## src/rtl/delay_pipe_sched.sv

```systemverilog
// Round-robin scheduler sharing one fixed-latency external delay line among NREQ requesters.
// A {vld, tag} shadow pipeline, aligned with the datapath, routes each result back to its issuer.
module delay_pipe_sched #(
    parameter int NREQ = 4,
    parameter int DW   = 8,
    parameter int LAT  = 3,
    parameter int IDW  = 2
) (
    input  logic                 clk,
    input  logic                 rst_n,
    input  logic [NREQ-1:0]      req_valid,
    input  logic [NREQ*DW-1:0]   req_data,
    output logic [NREQ-1:0]      req_ready,
    output logic [DW-1:0]        pipe_xi,
    input  logic [DW-1:0]        pipe_xo,
    output logic [NREQ-1:0]      resp_valid,
    output logic [DW-1:0]        resp_data,
    input  logic                 drain_req,
    output logic                 drain_done,
    output logic                 busy
);

    localparam int CW = $clog2(LAT + 1);

    typedef enum logic [1:0] {ST_RUN, ST_DRAIN, ST_DONE} state_t;

    state_t          state_reg, state_next;
    logic [IDW-1:0]  ptr_reg, ptr_next;
    logic [CW-1:0]   count_reg, count_next;
    logic [LAT-1:0]  vld_reg;
    logic [IDW-1:0]  tag_reg [LAT];
    logic [IDW-1:0]  grant_idx;
    logic [IDW-1:0]  scan_idx;
    logic            grant_found;
    logic            arb_en;
    logic            issue;
    logic            retire;

    // State register
    always_ff @(posedge clk or negedge rst_n) begin
        if (!rst_n) begin
            state_reg <= ST_RUN;
        end else begin
            state_reg <= state_next;
        end
    end

    // Next-state logic; DRAIN exits on the in-flight count seen at the start of the cycle
    always_comb begin
        state_next = state_reg;
        case (state_reg)
            ST_RUN:   if (drain_req) state_next = ST_DRAIN;
            ST_DRAIN: if (count_reg == '0) state_next = ST_DONE;
            ST_DONE:  if (!drain_req) state_next = ST_RUN;
            default:  state_next = ST_RUN;
        endcase
    end

    // Output logic; rst_n gating keeps the combinational grant quiet while reset is held
    always_comb begin
        arb_en     = rst_n && (state_reg == ST_RUN) && !drain_req;
        drain_done = (state_reg == ST_DONE);
    end

    // Priority search starting at ptr_reg, wrapping modulo NREQ
    always_comb begin
        grant_found = 1'b0;
        grant_idx   = '0;
        scan_idx    = '0;
        for (int k = 0; k < NREQ; k++) begin
            scan_idx = IDW'((int'(ptr_reg) + k) % NREQ);
            if (!grant_found && req_valid[scan_idx]) begin
                grant_found = 1'b1;
                grant_idx   = scan_idx;
            end
        end
    end

    assign issue   = arb_en && grant_found;
    assign retire  = vld_reg[LAT-1];
    assign pipe_xi = issue ? req_data[grant_idx*DW +: DW] : '0;

    generate
        for (genvar gi = 0; gi < NREQ; gi++) begin : g_onehot
            assign req_ready[gi]  = issue && (grant_idx == IDW'(gi));
            assign resp_valid[gi] = retire && (tag_reg[LAT-1] == IDW'(gi));
        end
    endgenerate

    assign resp_data = pipe_xo;
    assign busy      = (count_reg != '0);

    always_comb begin
        ptr_next = ptr_reg;
        if (issue) begin
            ptr_next = (grant_idx == IDW'(NREQ - 1)) ? '0 : grant_idx + 1'b1;
        end
    end

    always_comb begin
        count_next = count_reg;
        case ({issue, retire})
            2'b10:   count_next = count_reg + 1'b1;
            2'b01:   count_next = count_reg - 1'b1;
            default: count_next = count_reg;
        endcase
    end

    always_ff @(posedge clk or negedge rst_n) begin
        if (!rst_n) begin
            ptr_reg   <= '0;
            count_reg <= '0;
            vld_reg   <= '0;
            for (int k = 0; k < LAT; k++) begin
                tag_reg[k] <= '0;
            end
        end else begin
            ptr_reg    <= ptr_next;
            count_reg  <= count_next;
            vld_reg[0] <= issue;
            tag_reg[0] <= grant_idx;
            for (int k = 1; k < LAT; k++) begin
                vld_reg[k] <= vld_reg[k-1];
                tag_reg[k] <= tag_reg[k-1];
            end
        end
    end

endmodule

```

## config.mk

```make
export PLATFORM = ihp-sg13g2
export DESIGN_NAME = delay_pipe_sched
export DESIGN_NICKNAME = d
export VERILOG_FILES = /design/src/rtl/delay_pipe_sched.sv
export SDC_FILE = /design/constraint.sdc
export NUM_CORES = 1
export LEC_CHECK = 0
export ABC_AREA = 1
export BUFFER_PORTS_ARGS = -buffer_cell sg13g2_buf_2
export CELL_PAD_IN_SITES_DETAIL_PLACEMENT = 1
export CELL_PAD_IN_SITES_GLOBAL_PLACEMENT = 2
export CORE_AREA = 24 24 126 129
export CTS_CLUSTER_DIAMETER = 40
export CTS_CLUSTER_SIZE = 5
export DETAILED_ROUTE_END_ITERATION = 8
export DIE_AREA = 0 0 150 153
export GPL_TIMING_DRIVEN = 0
export HOLD_SLACK_MARGIN = 0.03
export PLACE_DENSITY_LB_ADDON = 0.1
export REMOVE_ABC_BUFFERS = 1
export SYNTH_ARGS = -nofsm -noshare
export SYNTH_HDL_FRONTEND = slang
export SYNTH_SLANG_ARGS = --single-unit
export TNS_END_PERCENT = 50
```

## constraint.sdc

```tcl
create_clock -name clk -period 1.1 [get_ports clk]
set_input_delay 0.055 -clock clk [delete_from_list [all_inputs] [get_ports clk]]
set_output_delay 0.055 -clock clk [all_outputs]
set_load 0.02 [all_outputs]
```

## Word-level counts from Yosys, hierarchy flattened

Index checks and enable logic that the tools add are counted.

- Output and inout bits: 26
- Bits of input ports: 47
- Memories kept: 0
- Latch bits: 0
- Memory bits (writable): 0
- Register bits after elaboration: 15
- Word-level logic and storage cells: 79
- ROM bits: 0

- Shift operators: 1
- Bitwise logic cells: 0
- Div/mod/pow operators: 0
- $add $sub $neg: 6
- Reduce and logical (&&, ||, !) cells: 25
- Equal/unequal tests: 13
- Magnitude comparators: 4
- Multiplexer cells: 23
- Multipliers: 0

Operators with widths:

| operator | number |
|---|---|
| variable part select 32 x 6 -> 8 bit | 1 |
| 2-to-1 mux 2 bit | 8 |
| logical AND 1 bit | 14 |
| == test 2 bit, second input constant | 6 |
| < comparator 2 x 3 -> 1 bit, second input constant | 4 |
| binary-select mux 1 bit (select 2 bit) | 4 |
| == test 2 x 1 -> 1 bit, second input constant | 4 |
| logical NOT 2 bit | 4 |
| 2-to-1 mux 1 bit | 8 |
| 2-to-1 mux 8 bit | 1 |
| adder 2 x 1 -> 2 bit, second input constant | 3 |
| != test 2 bit, second input constant | 3 |
| case mux 2 bit (3 select lines) | 1 |
| adder 2 bit, second input constant | 2 |
| logical NOT 1 bit | 4 |
| case mux 2 bit (2 select lines) | 1 |
| nonzero test 2 bit | 2 |
| AND reduction 3 bit | 1 |
| subtractor 2 x 1 -> 2 bit, second input constant | 1 |

## Depth between registers and ports, before layout

Gate-level depths: netlist of run 1.

- Depth in word-level cells: 15
- Depth in mapped cells: 15
- Gate-level depth less buffers: 14

## Worst setup path after synthesis of run 1

Ideal clock, no wire load.

- Path type: flip-flop to output port
- From: register ptr_reg[0]
- To: output pipe_xi[4]
- Path buffers: 3
- Data required time: 1045 ps
- Stages on the path, launching flop included: 15
- Setup slack: -183 ps
- Data arrival time: 1228 ps
- Cells stage by stage: dfrbpq_1 buf_16 xnor2_1 nand2_1 nand2_2 nor2_1 nor2_2 inv_1 nand2_2 buf_8 buf_8 nand3_1 nand2_1 nor2_1 nor2b_1

- Word-level cells in the longest chain between the ends: 14
- Elaborated cells between the ends (all ways): 28
- Classes of those cells: add/sub: 3; shift: 1; mux: 17; reduce/logical: 7

Ends and longest elaborated chain:

| element | line | source |
|---|---|---|
| start: declaration | 28 | `logic [IDW-1:0] ptr_reg, ptr_next;` |
| start signal: assignment | 118 | `ptr_reg <= ptr_next;` |
| parallel branches: the longest is 13 deep, another holds adder 2 x 1 -> 2 bit | - |  |
| 2-to-1 mux 8 bit * | 81 | `assign pipe_xi = issue ? req_data[grant_idx*DW +: DW] : '0;` |
| end: declaration | 14 | `output logic [DW-1:0] pipe_xi,` |

Mark *: on every way between the ends. The select of a mux whose other input is x is not followed.

## Worst setup path after layout of run 1

- From: register ptr_reg[0]
- To: output pipe_xi[3]

Same word-level chain as after synthesis.

==> impl_metrics.toml, run 1 <==
[outcome]
status = "finished with violations"
violations = "negative setup slack"

[clock_network]
cts_root_buf = "buf_4"
numClockSinks = 15
clkTransAtPathRegs_ps = 40
cts_max_path_buffers = 2
cts_tree = "done"
htree_levels = 2
clkLatencyLatePin_ps = 180
cts_buffers = 5
cts_hold_buf = 0

[cells_and_area]
largest_register_ffs = 6
final_layout_size_suffix_gt1_share_pct = 44.4
area_delta_synth_final_pct = 36.2
n_antenna_cell = 0
nets = 332
layout.cells.non_filler = 284
final_area_sq_mm = 0.00332

[timing]
finalSetupViolations = 18
drv_slew = 0
fin_skew_ps = 2.56
period_share_pct = 149
max_freq_ghz = 0.610
worst_pin_slew_ps = 213
drv_fanout = 0
slew_headroom_pct = 91.5
setup_slack_ps = -540
final-hold-violation-count = 0
min_period_ps = 1640
grt_setup_unrepaired = "yes"

[route]
drtPass1Iterations = 4
wl_per_cell_um = 23.9
antenna_left = 0
postRouteWirelength_mm = 6.80
route.vias.total = 1380
routed.top_layer = "Metal3"
metal3_length_mm = 3.28
metal2_length_mm = 3.52
initialDrtViolationCount = 50
routed-wl-metal4_um = 0
vias_per_cell = 4.86
route.detailed.drc = 0

[placed_design]
port_buffers = 56
gp_congestion = 0.543
place_inst = 260
pre_cts_ws_ps = -945
place_area_sq_mm = 0.00279
hpwl_mm = 5.64

[setup_path]
crit_end = "pipe_xi[3]"
rr_worst_depth = 15
startpoint_type = "flip-flop"
crit_path_start = "ptr_reg[0]"
rr_startpoint = "ptr_reg[0]"
arrival_ps = 1580
worst-setup-path-type = "reg2out"
crit_fanout = 7
end_kind = "output pin"
r2r_setup_slack_ps = -260
regToRegEndpoint = "ptr_reg[1]"
cp.required_ps = 1040

[logic_synthesis]
synth.largest_area_cell = "dfrbpq_1"
syn_area_sq_mm = 0.00244
avgSynthCellArea_sq_um = 11.8
synth.distinct_cells = 23
ys_ff_latch = 15
syn_inst = 206
ys_warn_count = 1
ys_seq_area_share_pct = 30.1
yosysTopAreaCellShare_pct = 30.1
synthTopCellsByCount = "69 x nand2_1, 29 x nand3_1, 18 x inv_1, 18 x nor2_1, 15 x dfrbpq_1"
synth.most_common_cell = "nand2_1"
synthFlopType = "dfrbpq_1"
ys_top_cells_by_area = "dfrbpq_1 30%, nand2_1 21%, nand3_1 11%, nor2_2 6.2%, nor2_1 5.4%"

[floorplan]
core_sq_mm = 0.0104
tap_cells = 0
io_pins = 73
rows = 27
initial_utilization_pct = 23.5
die_y_um = 153
fp.dieW_um = 150
die-area_sq_mm = 0.0230

[global_routing]
grt_max_degree = 9
antenna_found_initial = 0
grt_pass1_vias = 1605
grt_pass1_wl_mm = 10.6
grt_overflow = 0
grt_util_all_layers_pct = 4.15

[run]
cap_viol_max_count = 0

[worst_hold_path]
min_path_type = "in2async"
layout by cell type, fill, tap and decap left out, types with 4 or more instances in the layout:
cell / n
o21ai_1: 4
buf_2: 56
nor2_1: 12
buf_8: 10
buf_1: 17
dfrbpq_1: 13
nor3_1: 5
nand3_1: 29
nand2_2: 22
nor2_2: 20
nand2_1: 51
buf_4: 8
inv_1: 17
cell type report:
| class | instances | area, sq um |
|---|---|---|
| clock buffer | 5 | 72.6 |
| inverter | 20 | 127 |
| multi-input combinational | 156 | 1420 |
| clock inverter | 1 | 5.44 |
| fill | 817 | 7060 |
| timing repair buffer | 87 | 956 |
| sequential | 15 | 738 |
stage by stage:
stage          TNS, ps  utilization [%]  hold WS [ps]
2_1_floorplan    -4710                -           110
6_report         -6770             32.0          51.3
5_1_grt          -9560             32.0          35.6
3_5_place_dp    -14080             26.9           110
3_3_place_gp    -15670             26.0           110
4_1_cts          -7600             31.2          44.6
critical path, cell delays in order (launching register included):
cell and delay, ps:
dfrbpq_2 190, buf_8 90, inv_8 30, buf_16 70, nand2_2 30, nand2_2 90
inv_2 40, nand2_2 60, nor2_2 50, nand2_1 50, nand3_1 50, nand2_2 90
buf_8 100, nor2_2 130, nand2_1 80, nand2_1 50, nor2_2 40, nor2_2 70
buf_8 90
metal layers:
| metal | vias to the layer above | GRT usage [%] |
|---|---|---|
| Metal1 | 800 | - |
| Metal2 | 580 | 9.42 |
| Metal3 | 0 | 7.34 |
| Metal4 | 0 | 0 |
| Metal5 | - | 0 |
how the worst min path moves through the flow:
stage	start	slack, ps	depth (start not counted)	to
CTS	rst_n	40	1	vld_reg[2]
global placement	pipe_xo[0]	110	0	resp_data[0]
finish	rst_n	50	1	vld_reg[2]
floorplan	pipe_xo[0]	110	0	resp_data[0]
global route	rst_n	40	1	vld_reg[2]
detailed placement	pipe_xo[0]	110	0	resp_data[0]
cells by family (layout without fill, tap and decap cells):
logic type / after synthesis / count (layout) / share of synthesized area [%]
buf+inv: 35 / 113 / 15.1
simple gates: 144 / 144 / 48.6
compound gates: 7 / 7 / 3.05
xor+xnor: 4 / 4 / 2.38
flops: 15 / 15 / 30.1
mux: 1 / 1 / 0.743
what timing repair did:
item / CTS / global route
cloned: 0 / 0
setup endpoints to repair: 19 / 19
setup buffers: 15 / 5
pin swaps: 21 / 19
resized for setup: 47 / 12
Power of run 1 is not shown: default switching activity piles up to over one toggle a cycle in this logic, so the estimate is an artifact.
==> inputs of run 2 (changes only) <==
--- a/config.mk
+++ b/config.mk
@@ -18,6 +18,7 @@
 export HOLD_SLACK_MARGIN = 0.03
 export PLACE_DENSITY_LB_ADDON = 0.1
 export REMOVE_ABC_BUFFERS = 1
+export SKIP_CTS_REPAIR_TIMING = 1
 export SYNTH_ARGS = -nofsm -noshare
 export SYNTH_HDL_FRONTEND = slang
 export SYNTH_SLANG_ARGS = --single-unit
==> run 2 against run 1 <==
Compared with the run above: via count increased by 3.3%; the run still ends with negative setup slack unresolved; critical endpoint unchanged; critical path type unchanged; register-to-register slack got worse by 170 ps; worst hold slack about the same.
==> impl_metrics.toml, run 2 (synthesis results as in run 1) <==
[outcome]
status = "finished with violations"
violations = "negative setup slack"

[clock_network]
clkLatencyLatePin_ps = 180
numClockSinks = 15
clkTransAtPathRegs_ps = 40
cts_buffers = 5
cts_tree = "done"
htree_levels = 2
cts_max_path_buffers = 2
cts_root_buf = "buf_4"

[cells_and_area]
post-route-util_pct = 32.5
largest_register_ffs = 6
n_antenna_cell = 0
final_layout_size_suffix_gt1_share_pct = 41.1
nets = 340
final_common_cell = "buf_2"
area_delta_synth_final_pct = 38.5
layout_common_cells = "55 x buf_2, 54 x nand2_1, 29 x nand3_1"

[worst_hold_path]
min_path_type = "in2async"

[floorplan]
fp.dieW_um = 150
rows = 27
die_y_um = 153
die-area_sq_mm = 0.0230
initial_utilization_pct = 23.5
tap_cells = 0
io_pins = 73
core_sq_mm = 0.0104

[global_routing]
grt_pass1_wl_mm = 10.2
grt_util_all_layers_pct = 4.00
grt_overflow = 0
grt_pass1_vias = 1547
grt_max_degree = 9
antenna_found_initial = 0

[placed_design]
hpwl_mm = 5.64
port_buffers = 56
gp_congestion = 0.543

[setup_path]
rr_startpoint = "ptr_reg[0]"
arrival_ps = 1630
crit_path_start = "ptr_reg[0]"
end_kind = "output pin"
r2r_setup_slack_ps = -430
regToRegEndpoint = "ptr_reg[1]"
crit_fanout = 7
worst-setup-path-type = "reg2out"
startpoint_type = "flip-flop"
rr_worst_depth = 17
cp.required_ps = 1040

[timing]
setup_slack_ps = -583
finalSetupViolations = 19
period_share_pct = 153
fin_skew_ps = 2.20
grt_setup_unrepaired = "yes"
drv_slew = 0
slew_headroom_pct = 91.5
drv_fanout = 0
min_period_ps = 1680
worst_pin_slew_ps = 213
max_freq_ghz = 0.594
final-hold-violation-count = 0

[route]
wl_per_cell_um = 23.5
initialDrtViolationCount = 76
drtPass1Iterations = 4
postRouteWirelength_mm = 6.87
vias_per_cell = 4.88
antenna_left = 0
route.detailed.drc = 0
route.vias.total = 1426

[run]
cap_viol_max_count = 0
[run 2: cell types whose count changed in the layout (fill, tap and decap cells not counted), moves of 2 or more]
| cell | change |
|---|---|
| buf_8 | +2 |
| nor2_2 | -2 |
| nand2_2 | -3 |
| nor2_1 | +2 |
| buf_4 | -2 |
| buf_1 | +9 |
| nand2_1 | +3 |
[run 2: routing by layer]
| metal | vias to the layer above | wire length (um) | global-route usage (%) |
|---|---|---|---|
| Metal5 | - | 0 | 0 |
| Metal4 | 0 | 14 | 0 |
| Metal3 | 2 | 3330 | 7.17 |
| Metal2 | 605 | 3530 | 8.97 |
| Metal1 | 819 | - | - |
[run 2: final cells by class]
class | count | area (sq um)
Clock buffer | 5 | 72.6
Clock inverter | 1 | 5.44
Fill cell | 805 | 7010
Inverter | 20 | 127
Multi-Input combinational cell | 156 | 1410
Sequential cell | 15 | 738
Timing Repair Buffer | 95 | 1030
[run 2: worst max path at each step]
stage / depth (start not counted) / end
floorplan: 12 / pipe_xi[4]
finish: 18 / pipe_xi[3]
detailed placement: 19 / pipe_xi[0]
CTS: 19 / pipe_xi[0]
global placement: 13 / pipe_xi[7]
global route: 19 / pipe_xi[1]
[run 2: per-stage QoR]
step                hold WS (ps)  worst slack (ps)  setup TNS, ps  area (sq um)  cells
finish                      50.9              -583          -7750          3380    292
global placement             110             -1070         -15670          2700    247
floorplan                    110              -420          -4710          2190    191
CTS                         44.6             -1150         -16780          2870    266
global route                35.6              -734         -10480          3380    292
detailed placement           110              -945         -14080          2790    260
[run 2: critical path, cell delays in order, from the launching register on]
cell	delay, ps
dfrbpq_2	190
buf_8	90
inv_8	30
buf_16	70
nand2_2	40
nand2_2	90
inv_2	40
nand2_2	50
nor2_1	60
nand2_1	50
nand3_1	50
nand2_2	110
buf_8	110
nor2_2	150
nand2_1	80
nand2_1	60
nor2_2	40
nor2_2	60
buf_8	90
Power of run 2 is left out for the same reason.
==> inputs of run 3 (changes only) <==
--- a/config.mk
+++ b/config.mk
@@ -22,4 +22,3 @@
 export SYNTH_ARGS = -nofsm -noshare
 export SYNTH_HDL_FRONTEND = slang
 export SYNTH_SLANG_ARGS = --single-unit
-export TNS_END_PERCENT = 50
==> run 3 against run 2 <==
Compared with the run above: clock-buffer cell count unchanged; the run still ends with negative setup slack unresolved; flip-flop and latch count unchanged; final cell count increased by 4.1%.
==> impl_metrics.toml, run 3 (synthesis results as in run 1) <==
[clock_network]
clkLatencyLatePin_ps = 180
cts_root_buf = "buf_4"
clkTransAtPathRegs_ps = 40
numClockSinks = 15
htree_levels = 2
cts_max_path_buffers = 2
cts_tree = "done"
cts_buffers = 5

[cells_and_area]
final_common_cell = "buf_2"
final_layout_size_suffix_gt1_share_pct = 46.4
area_delta_synth_final_pct = 46.8
nets = 352
n_antenna_cell = 0
fill_cells = 808
largest_register_ffs = 6
layout_common_cells = "57 x buf_2, 45 x nand2_1, 33 x buf_1"

[global_routing]
grt_max_degree = 9
grt_util_all_layers_pct = 4.00
grt_overflow = 0
grt_use_metal4_pct = 0
antenna_found_initial = 0
grt_pass1_vias = 1547
grt_pass1_wl_mm = 10.2
grtUsagemetal2_pct = 8.97
top_usage_layer = "Metal2"
use_metal3_pct = 7.17

[timing]
worst_pin_slew_ps = 211
setup_slack_ps = -606
drv_slew = 0
max_freq_ghz = 0.586
min_period_ps = 1710
timing.hold.ws_ps = 51.6
finalSetupViolations = 18
slew_headroom_pct = 91.6
drv_fanout = 0
final-hold-violation-count = 0
period_share_pct = 155
fin_skew_ps = 4.39
grt_setup_unrepaired = "yes"

[floorplan]
rows = 27
initial_utilization_pct = 23.5
io_pins = 73
fp.dieW_um = 150
die-area_sq_mm = 0.0230
die_y_um = 153
tap_cells = 0
core_sq_mm = 0.0104

[route]
vias_per_cell = 4.85
antenna_left = 0
initialDrtViolationCount = 55
wl_per_cell_um = 23.7
route.vias.total = 1473
drtPass1Iterations = 4
postRouteWirelength_mm = 7.22
route.detailed.drc = 0

[setup_path]
arrival_ps = 1650
crit_fanout = 7
worst-setup-path-type = "reg2out"
startpoint_type = "flip-flop"
rr_worst_depth = 13
cp.required_ps = 1040
end_kind = "output pin"

[worst_hold_path]
min_path_type = "in2async"

[run]
cap_viol_max_count = 0

[placed_design]
gp_congestion = 0.543
hpwl_mm = 5.64
port_buffers = 56

[outcome]
violations = "negative setup slack"
status = "finished with violations"
[run 3: changes by cell type in the layout (fill, tap and decap cells not counted), sizes merged]
| cell | before | now |
|---|---|---|
| buf | 100 | 112 |
[run 3: final timing paths]
check	slack, ps	end	startpoint
min	50	vld_reg[2]	rst_n
min in group clk	70	state_reg[1]	drain_req
max in group asynchronous	520	tag_reg[0]	rst_n
max reg2reg	-440	ptr_reg[1]	ptr_reg[0]
max	-610	pipe_xi[3]	ptr_reg[0]
min reg2reg	190	vld_reg[2]	vld_reg[1]
[run 3: cell type report]
class	count	area (sq um)	share of cell area, %
clock inverter	1	5.44	0.152
timing repair buffer	107	1170	32.7
sequential	15	738	20.6
multi-input combinational	156	1460	40.9
clock buffer	5	72.6	2.03
inverter	20	132	3.70
[run 3: metal layers]
layer   routed length (um)  vias to the layer above  part of all wire (%)
Metal5                   0                        -                     0
Metal1                   -                      841                     -
Metal3                3400                        4                    47
Metal2                3810                      628                    53
Metal4                   7                        0                 0.097
[run 3: per-stage QoR]
stage               std cells  util, %  instance area (sq um)  setup slack [ps]  setup TNS, ps
global placement          247     26.0                   2700             -1070         -15670
floorplan                 191        -                   2190              -420          -4710
finish                    304     34.5                   3580              -606          -8050
CTS                       266     27.6                   2870             -1150         -16780
global route              304     34.5                   3580              -752         -10330
detailed placement        260     26.9                   2790              -945         -14080
[run 3: worst max-delay path, stage by stage, from the launching register on]
cell and delay, ps:
dfrbpq_2 200, buf_8 90, inv_8 30, buf_16 70, nand2_2 40, nand2_2 100
nor2_2 100, buf_1 100, nor2_2 40, nor2_2 70, inv_2 40, nand2_2 60
buf_8 100, buf_1 110, nand3_1 90, nand2_1 60, nor2_2 40, nor2_2 70
buf_8 90
Power of run 3 is left out for the same reason.
